[src/rtl/mac_pkg.sv]
// Shared definitions for the mac_pipe multiply-accumulate block.
// Contents:
//   mac_state_e : controller state encoding (IDLE, ACCUM, DRAIN, HOLD)
//   sat_max/min : signed clamp bounds for a given accumulator width.
//                 They return SAT_W bits; callers slice the low OUTW bits.
package mac_pkg;

  typedef enum logic [1:0] {
    IDLE  = 2'd0,
    ACCUM = 2'd1,
    DRAIN = 2'd2,
    HOLD  = 2'd3
  } mac_state_e;

  localparam int unsigned SAT_W = 128;

  // Largest positive value of a w-bit two's-complement number: 2^(w-1)-1.
  function automatic logic [SAT_W-1:0] sat_max(input int unsigned w);
    return (128'd1 << (w - 32'd1)) - 128'd1;
  endfunction

  // Most negative w-bit value. Its low w bits are 1000...0.
  function automatic logic [SAT_W-1:0] sat_min(input int unsigned w);
    return 128'd1 << (w - 32'd1);
  endfunction

endpackage

[src/rtl/mult_pipe.sv]
// Registered signed multiplier with MULT_STAGES pipeline registers.
// A valid bit travels alongside each product. A stage's data register
// loads only when valid data arrives, so bubbles leave stored products
// unchanged.
// Ports:
//   clk_i, reset_i : clock and synchronous active-high reset
//   valid_i        : operand pair present this cycle
//   a_i, b_i       : signed INW-bit operands
//   valid_o        : prod_o holds a product leaving the pipeline
//   prod_o         : full-width 2*INW-bit signed product
module mult_pipe
  import mac_pkg::*;
#(
  parameter int INW         = 16,
  parameter int MULT_STAGES = 2
) (
  input  logic                  clk_i,
  input  logic                  reset_i,
  input  logic                  valid_i,
  input  logic signed [INW-1:0] a_i,
  input  logic signed [INW-1:0] b_i,
  output logic                  valid_o,
  output logic signed [2*INW-1:0] prod_o
);

  logic signed [2*INW-1:0] prod_q [MULT_STAGES];
  logic [MULT_STAGES-1:0]  valid_q;

  // Pipeline registers: multiply in stage 0, then shift products and valid bits.
  always_ff @(posedge clk_i) begin
    if (reset_i) begin
      valid_q <= '0;
      for (int k = 0; k < MULT_STAGES; k++) begin
        prod_q[k] <= '0;
      end
    end else begin
      valid_q[0] <= valid_i;
      if (valid_i) begin
        prod_q[0] <= (2*INW)'(a_i) * (2*INW)'(b_i);
      end
      for (int k = 1; k < MULT_STAGES; k++) begin
        valid_q[k] <= valid_q[k-1];
        if (valid_q[k-1]) begin
          prod_q[k] <= prod_q[k-1];
        end
      end
    end
  end

  assign valid_o = valid_q[MULT_STAGES-1];
  assign prod_o  = prod_q[MULT_STAGES-1];

endmodule

[src/rtl/mac_pipe.sv]
// Pipelined signed multiply-accumulate over vectors of vec_len operand pairs.
// The first accepted pair seeds the accumulator with init_value. Each later
// product is added as it leaves the multiplier. out_valid is set one cycle
// after the final add, and out is held until the consumer accepts it.
// Optional feature: define MAC_PIPE_SATURATE_EN to use saturating addition.
// A saturating add that clamps sets ovf. When the macro is not defined,
// additions wrap and ovf is tied to 0.
// Ports:
//   clk, reset                    : clock and synchronous active-high reset
//   in_valid/in_ready             : operand-pair handshake
//   input0, input1                : signed INW-bit operands
//   init_value, vec_len           : seed value and vector length, sampled with the first pair
//   out/out_valid/out_ready       : result handshake (OUTW-bit signed result)
//   ovf                           : sticky saturation flag for the current result
module mac_pipe
  import mac_pkg::*;
#(
  parameter int INW         = 16,
  parameter int OUTW        = 64,
  parameter int MULT_STAGES = 2,
  parameter int LENW        = 8
) (
  input  logic                   clk,
  input  logic                   reset,
  input  logic                   in_valid,
  output logic                   in_ready,
  input  logic signed [INW-1:0]  input0,
  input  logic signed [INW-1:0]  input1,
  input  logic signed [INW-1:0]  init_value,
  input  logic [LENW-1:0]        vec_len,
  output logic signed [OUTW-1:0] out,
  output logic                   out_valid,
  input  logic                   out_ready,
  output logic                   ovf
);

  mac_state_e state_q, state_d;
  logic [LENW-1:0]        len_q, len_d;
  logic [LENW-1:0]        cnt_q, cnt_d;
  logic [LENW-1:0]        acc_cnt_q, acc_cnt_d;
  logic signed [OUTW-1:0] acc_q, acc_d;
  logic signed [OUTW-1:0] out_q, out_d;
  logic                   out_valid_q, out_valid_d;
  logic                   ovf_q, ovf_d;

  logic                    in_xfer_s;
  logic                    p_valid_s;
  logic signed [2*INW-1:0] prod_s;
  logic signed [OUTW-1:0]  p_ext_s;
  logic signed [OUTW-1:0]  acc_sum_s;
  logic                    sat_hit_s;
  logic [LENW-1:0]         len_in_s;

  mult_pipe #(
    .INW         (INW),
    .MULT_STAGES (MULT_STAGES)
  ) u_mult (
    .clk_i   (clk),
    .reset_i (reset),
    .valid_i (in_xfer_s),
    .a_i     (input0),
    .b_i     (input1),
    .valid_o (p_valid_s),
    .prod_o  (prod_s)
  );

  assign in_ready  = (state_q == IDLE) || (state_q == ACCUM);
  assign in_xfer_s = in_valid && in_ready;
  assign p_ext_s   = OUTW'(prod_s);
  // A vector length of zero is treated as a single-product vector.
  assign len_in_s  = (vec_len == '0) ? LENW'(1) : vec_len;

`ifdef MAC_PIPE_SATURATE_EN
  localparam logic [SAT_W-1:0] SMAX_W = sat_max(OUTW);
  localparam logic [SAT_W-1:0] SMIN_W = sat_min(OUTW);
  localparam logic [OUTW-1:0]  SMAX   = SMAX_W[OUTW-1:0];
  localparam logic [OUTW-1:0]  SMIN   = SMIN_W[OUTW-1:0];
  logic [OUTW:0] sum_wide_s;

  // One guard bit exposes overflow. When the top two bits differ, the add
  // overflowed, and the guard bit gives the direction.
  always_comb begin
    sum_wide_s = {acc_q[OUTW-1], acc_q} + {p_ext_s[OUTW-1], p_ext_s};
    sat_hit_s  = sum_wide_s[OUTW] ^ sum_wide_s[OUTW-1];
    if (!sat_hit_s) begin
      acc_sum_s = sum_wide_s[OUTW-1:0];
    end else if (sum_wide_s[OUTW]) begin
      acc_sum_s = SMIN;
    end else begin
      acc_sum_s = SMAX;
    end
  end
`else
  assign acc_sum_s = acc_q + p_ext_s;
  assign sat_hit_s = 1'b0;
`endif

  // Next-state logic for the controller, counters, accumulator and result.
  always_comb begin
    state_d     = state_q;
    len_d       = len_q;
    cnt_d       = cnt_q;
    acc_cnt_d   = acc_cnt_q;
    acc_d       = acc_q;
    out_d       = out_q;
    out_valid_d = out_valid_q;
    ovf_d       = ovf_q;

    if (p_valid_s) begin
      acc_d     = acc_sum_s;
      acc_cnt_d = LENW'(acc_cnt_q + LENW'(1));
      ovf_d     = ovf_q | sat_hit_s;
    end else begin
      acc_d = acc_q;
    end

    case (state_q)
      IDLE: begin
        if (in_xfer_s) begin
          len_d     = len_in_s;
          cnt_d     = LENW'(1);
          acc_cnt_d = '0;
          acc_d     = OUTW'(init_value);
          ovf_d     = 1'b0;
          state_d   = (len_in_s == LENW'(1)) ? DRAIN : ACCUM;
        end else begin
          state_d = IDLE;
        end
      end
      ACCUM: begin
        if (in_xfer_s) begin
          cnt_d = LENW'(cnt_q + LENW'(1));
          if (LENW'(cnt_q + LENW'(1)) == len_q) begin
            state_d = DRAIN;
          end else begin
            state_d = ACCUM;
          end
        end else begin
          state_d = ACCUM;
        end
      end
      DRAIN: begin
        // All pairs have been accepted. Wait until the last product is added.
        if (p_valid_s && (LENW'(acc_cnt_q + LENW'(1)) == len_q)) begin
          state_d = HOLD;
        end else begin
          state_d = DRAIN;
        end
      end
      HOLD: begin
        if (!out_valid_q) begin
          out_d       = acc_q;
          out_valid_d = 1'b1;
        end else if (out_ready) begin
          out_valid_d = 1'b0;
          state_d     = IDLE;
        end else begin
          state_d = HOLD;
        end
      end
      default: begin
        state_d = IDLE;
      end
    endcase
  end

  // State registers. Reset clears all state and takes priority over handshakes.
  always_ff @(posedge clk) begin
    if (reset) begin
      state_q     <= IDLE;
      len_q       <= '0;
      cnt_q       <= '0;
      acc_cnt_q   <= '0;
      acc_q       <= '0;
      out_q       <= '0;
      out_valid_q <= 1'b0;
      ovf_q       <= 1'b0;
    end else begin
      state_q     <= state_d;
      len_q       <= len_d;
      cnt_q       <= cnt_d;
      acc_cnt_q   <= acc_cnt_d;
      acc_q       <= acc_d;
      out_q       <= out_d;
      out_valid_q <= out_valid_d;
      ovf_q       <= ovf_d;
    end
  end

  assign out       = out_q;
  assign out_valid = out_valid_q;
`ifdef MAC_PIPE_SATURATE_EN
  assign ovf = ovf_q;
`else
  assign ovf = 1'b0;
`endif

endmodule

[config.mk]
export PLATFORM = ihp-sg13g2
export DESIGN_NAME = mac_pipe
export DESIGN_NICKNAME = d
export VERILOG_FILES = /design/src/rtl/mac_pkg.sv /design/src/rtl/mult_pipe.sv /design/src/rtl/mac_pipe.sv
export SDC_FILE = /design/constraint.sdc
export NUM_CORES = 1
export LEC_CHECK = 0
export ABC_AREA = 1
export ABC_CLOCK_PERIOD_IN_PS = 4090
export BUFFER_PORTS_ARGS = -buffer_cell sg13g2_buf_2
export CORE_MARGIN = 25
export CORE_UTILIZATION = 50
export DETAILED_ROUTE_END_ITERATION = 10
export PLACE_DENSITY = 0.72
export SYNTH_ARGS = -nofsm -noshare
export SYNTH_HDL_FRONTEND = slang
export SYNTH_SLANG_ARGS = --single-unit
[constraint.sdc]
create_clock -name clk -period 4.09 [get_ports clk]
set_clock_uncertainty 0.05 [all_clocks]
set_input_delay 0 -clock clk [delete_from_list [all_inputs] [get_ports clk]]
set_output_delay 0 -clock clk [all_outputs]
set_load 0.02 [all_outputs]
# ---- Word-level counts from Yosys, hierarchy flattened
# Memories as Yosys holds them, arrays and structs flattened.
# Index checks and enable logic that the tools add are counted.
dict set report classes {
  n_addsub 3
  multipliers 1
  div 0
  magnitude_cmp 0
  n_eq_ne 9
  shift 0
  muxes 30
  bitwise 3
  n_reduce_logical 9
}
# op count
set op_table {}
lappend op_table {{$mux W64} 3}
lappend op_table {{$add A64 B32 Y64} 1}
lappend op_table {{$mux W32} 2}
lappend op_table {{$mux W8} 6}
lappend op_table {{$mul A16 B16 Y32} 1}
lappend op_table {{$add A8 B1 Y8 const B} 2}
lappend op_table {{$eq A8 B8 Y1} 2}
lappend op_table {{$pmux W8 S2} 1}
lappend op_table {{$mux W2} 6}
lappend op_table {{$mux W1} 11}
lappend op_table {{$eq A8 B1 Y1 const B} 1}
lappend op_table {{$logic_not A8 Y1} 1}
lappend op_table {{$pmux W2 S4} 1}
lappend op_table {{$eq A2 B2 Y1 const B} 2}
lappend op_table {{$ne A2 B1 Y1 const B} 2}
lappend op_table {{$reduce_and A2 Y1} 2}
lappend op_table {{$reduce_and A3 Y1} 1}
lappend op_table {{$eq A2 B1 Y1 const B} 1}
lappend op_table {{$logic_and A1 B1 Y1} 2}
lappend op_table {{$logic_not A2 Y1} 1}
lappend op_table {{$ne A2 B2 Y1 const B} 1}
lappend op_table {{$or A1 B1 Y1} 2}
lappend op_table {{$reduce_bool A2 Y1} 1}
lappend op_table {{$logic_or A1 B1 Y1} 1}
lappend op_table {{$not A1 Y1} 1}
dict set report totals {
  ff_bits 157
  latchBits 0
  ramBits 64
  rom_bits 0
  inputBits 60
  out_inout_bits 67
  wordCells 64
  memories 1
}
# name depth word_bits rd rd_ports_with_merged_regs write_ports line
set memory_table {}
lappend memory_table {u_mult.prod_q 2 32 2 0 2 mult_pipe.sv:26} ;# logic signed [2*INW-1:0] prod_q [MULT_STAGES];

# ---- Depth between registers and ports, before layout
dict set report depth {
  depth_word 7
  mapped_depth 53
  mapped_depth_nobuf 52
}

# ---- By module
# From an unflattened synthesis, not the netlist that was laid out.
dict set report unflattened {
  hier_cells 3730
  area_unflattened_um2 44707.6
}
# mod n_inst cells_each area_per_inst_um2 seq_area_each_um2
set modules_own_cells {}
lappend modules_own_cells {mult_pipe 1 2350 26402.8 3233.3}
lappend modules_own_cells {mac_pipe 1 1380 18304.8 7593.3}

# ---- Worst setup path before layout
# Ideal clock, no wire load.
dict set report synth_timing {
  path_type {in2reg}
  from {input port input0[4]}
  to {memory u_mult.prod_q[0][27] (netlist bit)}
  setup_ps 122
  arrival_ps 3030
  required_ps 3918
  path_slack_ps 889
  path_stages 35
  n_path_buf 2
  cell_sequence {buf_8 -> buf_4 -> nand2_1 -> xnor2_1 -> xnor2_1 -> xnor2_1 -> xor2_1 -> xor2_1 -> xor2_1 -> xor2_1 -> xor2_1 -> xor2_1 -> xor2_1 -> nand2b_1 -> nor2b_1 -> xnor2_1 -> inv_1 -> nor2_1 -> inv_1 -> nand2_2 -> nor2_1 -> nand3_1 -> nand2_2 -> nand2_2 -> nand2_2 -> inv_4 -> nor2_2 -> nor2_2 -> nor2_2 -> inv_2 -> o21ai_1 -> nand2b_2 -> o21ai_1 -> xnor2_1 -> o21ai_1}
}
# element line
set synth_rtl {}
lappend synth_rtl {{start, declared} mac_pipe.sv:27} ;# input logic signed [INW-1:0] input0,
lappend synth_rtl {{end, declared} mult_pipe.sv:26}

# ---- Final worst setup path
dict set report layout_timing {
  from {register acc_q[0]}
  to {register acc_q[58]}
}
dict set report layout_between {
  elab_chain_cells 4
}
# element line
set layout_lines {}
lappend layout_lines {{start, declared} mac_pipe.sv:41} ;# logic signed [OUTW-1:0] acc_q, acc_d;
lappend layout_lines {{start signal, assigned} mac_pipe.sv:174} ;# acc_q <= '0;
lappend layout_lines {{start signal, assigned} mac_pipe.sv:183} ;# acc_q <= acc_d;
lappend layout_lines {{$add A64 B32 Y64 *} mac_pipe.sv:94} ;# assign acc_sum_s = acc_q + p_ext_s;
lappend layout_lines {{$mux W64 *} mac_pipe.sv:109} ;# if (p_valid_s) begin
lappend layout_lines {{$mux W64} mac_pipe.sv:119} ;# if (in_xfer_s) begin
lappend layout_lines {{$mux W64 *} mac_pipe.sv:117} ;# case (state_q)
# Every way passes the cells marked *; elsewhere a longest branch is shown, timed or not.
# A chain may end at the register's enable or synchronous reset.

==> impl_metrics.yaml <==
cells_and_area:
  multiInputGateArea_mm2: 0.02801
  final_area_mm2: 0.04736
  drive_gt1_share_pct: 6.820
  finalNetCount: 4181
  ff_latch_area_mm2: 0.01083
  n_antenna_cell: 0
  syn2layout_area_growth_pct: 8.446
  num-fill-cells: 5195
global_routing:
  grt_use_metal4_pct: 0.1356
  grtUsagemetal3_pct: 14.50
  grtUsageTotal_pct: 8.573
  antenna_found_initial: 0
  grt_max_degree: 9
  grt_overflow: 0
  grt_pass1_vias: 22702
  globalRoute.busiestLayer: "Metal2"
  use_metal2_pct: 20.20
  grt_pass1_wl_um: 129200
route:
  vias: 22435
  drtIter0Drc: 960
  dr.pass1.iters: 5
  via_per_inst: 5.445
  routed_wl_um: 79340
  postRouteAntennaNets: 0
  route.detailed.drc: 0
  routedWlPerCell_um: 19.26
cts:
  clk_latency_ps: 250
  clock-root-buffer: "buf_16"
  clock_sinks: 221
  clk_pin_slew_worst_paths_ps: 20
  ctsHtreeMaxLevel: 2
  cts_tree: "done"
  numCtsBuffers: 33
  ctsResizeCount: 0
  cts_buffer_depth: 3
sta:
  rsz0062_at_grt: "no"
  tightest_slew_ps: 471.6
  tns_ps: 0
  slew_viol_final: 0
  fin_crit_ps: 3649
  fin_crit_sh_pct: 89.23
  slew_headroom_pct: 81.19
  finalHoldViolations: 0
  setup_violations: 0
  fmax_mhz: 274.0
  drv_fanout: 0
yosys:
  ys_ff_latch: 221
  synth.distinct_cells: 36
  syn_avg_cell_area_um2: 11.65
  syn_area_mm2: 0.04367
  ys_seq_area_share_pct: 24.79
  yosysWarnings: 1
  synthCells: 3748
placed_design:
  hpwlAfterDp_um: 67110
  place_area_mm2: 0.04540
  io_buffers: 125
  gp_congestion: 0.4904
critical_path:
  slowest_delay_ps: 220
  end_kind: "flip-flop"
  startpoint_type: "flip-flop"
  crit_slowest_cell: "dfrbpq_1"
  critical_path.max_fanout: 4
  crit_required_ps: 4160
  crit_path_frequent_cell: "nand2_1"
  cp.arrival_ps: 3720
  crit_type: "reg -> reg"
run_status:
  status: "completed"
pwr:
  powerDensity_mw_per_mm2: 297.0
  pwr-share-clk_pct: 12.9
  p_int_mw: 8.378
  p_switching_mw: 5.688
  seqPwrFrac_pct: 23.9
  netSwitchingFraction_pct: 40.43
  vdd_drop_max_mv: 33.39
  p_leak_nw: 2574
  comb_power_share_pct: 63.3
floorplan:
  std_cell_rows: 77
  tap-cell-count: 0
  dieArea_mm2: 0.1194
  core-area_mm2: 0.08578
  initial_core_util_pct: 50.91
  die_x_um: 345.6
  num_io_pins: 127
  die_h_um: 345.6
job:
  cap_viol_max_count: 0
worst_hold_path:
  hp-class: "in -> reg"
==> metal layers <==
metal / wire length (um) / share of wire (%)
Metal2: 41140 / 52
Metal4: 1994 / 2.5
Metal3: 36200 / 46
Metal5: 5 / 0.0063
==> state kept, by name, indices dropped and copies added, names as in the netlist <==
name / cells
u_mult.valid_q: 2
cnt_q: 8
state_q: 2
len_q: 8
acc_cnt_q: 8
u_mult.prod_q: 64
out: 64
acc_q: 64
out_valid: 1
==> power by group through the flow <==
| stage | registers [mW] | logic, mW | clock network [mW] |
|---|---|---|---|
| 2_1_floorplan | 3.33 | 7.83 | 0 |
| 3_3_place_gp | 3.38 | 8.75 | 0 |
| 3_5_place_dp | 3.38 | 8.89 | 0 |
| 4_1_cts | 3.36 | 8.93 | 1.83 |
| 5_1_grt | 3.37 | 10.0 | 1.90 |
| 6_report | 3.36 | 8.90 | 1.81 |
==> Yosys cell counts <==
master,count,area (um^2)
xor2_1,253,3672
tielo,1,7.258
buf_16,4,181.4
nand2b_2,4,58.06
nor3_1,34,308.4
nand2b_1,84,762.0
nand2_2,81,881.8
buf_2,33,299.4
o21ai_1,327,2967
dfrbpq_1,221,10830
nor2b_1,65,589.7
inv_1,456,2482
inv_2,12,87.09
or2_1,14,127.0
nor4_1,8,87.09
nand3b_1,7,88.91
buf_4,13,188.7
buf_8,28,660.4
nand2_1,638,4630
a22oi_1,17,184.4
or4_1,1,14.52
a21oi_1,338,3066
nor2b_2,3,38.10
inv_4,2,21.77
a21o_1,105,1334
nand4_1,3,32.66
buf_1,125,907.2
or2_2,1,10.89
a21oi_2,6,87.09
and2_1,87,789.3
xnor2_1,309,4485
a221oi_1,17,246.8
nor2_1,304,2206
tiehi,1,7.258
nand3_1,139,1261
nor2_2,7,76.20
==> kinds of logic (layout without fill, tap and decap cells) <==
kind of cell	count (synthesis)	count (layout)	synth area share [%]
AO/OA/AOI/OAI	810	810	18.05
other	2	222	0.03324
buffers and inverters	673	825	11.05
XOR/XNOR	562	562	18.68
AND/OR/NAND/NOR	1480	1480	27.39
flip-flops	221	221	24.79
==> path summary, 6_finish.rpt <==
check,startpoint,to,slack (ps),cells after the start
setup reg to reg,acc_q[0],acc_q[58],440,42
hold / removal,out_ready,state_q[1],40,4
setup / recovery,acc_q[0],acc_q[58],440,42
hold reg to reg,out[44],out[44],230,2
==> area by class of cell <==
| cell class | instances | share of cell area, % |
|---|---|---|
| multi-input cells | 2852 | 59.13 |
| flip-flops and latches | 221 | 22.86 |
| clock buffers | 34 | 3.210 |
| tie cells | 222 | 3.402 |
| repair buffers | 321 | 5.930 |
| inverters | 470 | 5.470 |
==> critical path, delay by kind of cell, from the launching register on <==
family	cells	cell delay [ps]
AND/OR/NAND/NOR	35	2410
flip-flops	1	220
AO/OA/AOI/OAI	6	760
buffers and inverters	1	60
==> per-stage QoR <==
stage	utilization, %	worst slack, ps	std cells	total power [mW]	hold slack (ps)
3_5_place_dp	52.93	262.9	4059	12.27	124.4
3_3_place_gp	52.93	402.4	4059	12.13	122.0
5_1_grt	55.21	17.60	4120	15.29	46.35
4_1_cts	55.20	451.0	4119	14.12	16.28
6_report	55.21	440.7	4120	14.07	42.80
2_1_floorplan	-	888.8	3968	11.16	49.51
==> repair_timing <==
action,in CTS,in global routing
endpoints found under the hold margin,26,0
setup buffers,0,1
hold buffers,26,0
setup endpoints to repair,0,2
==> placed cells by master (no fill, tap or decap), types with 87 or more instances in the layout <==
cell / netlist / layout
a21o_1: 105 / 105
a21oi_1: 338 / 338
and2_1: 87 / 87
buf_1: 125 / 164
buf_2: 33 / 130
dfrbpq_1: 221 / 221
inv_1: 456 / 456
nand2_1: 638 / 638
nand3_1: 139 / 139
nor2_1: 304 / 304
o21ai_1: 327 / 327
tiehi: 1 / 221
xnor2_1: 309 / 309
xor2_1: 253 / 253
Note: power is estimated with default switching activity, not from simulation.
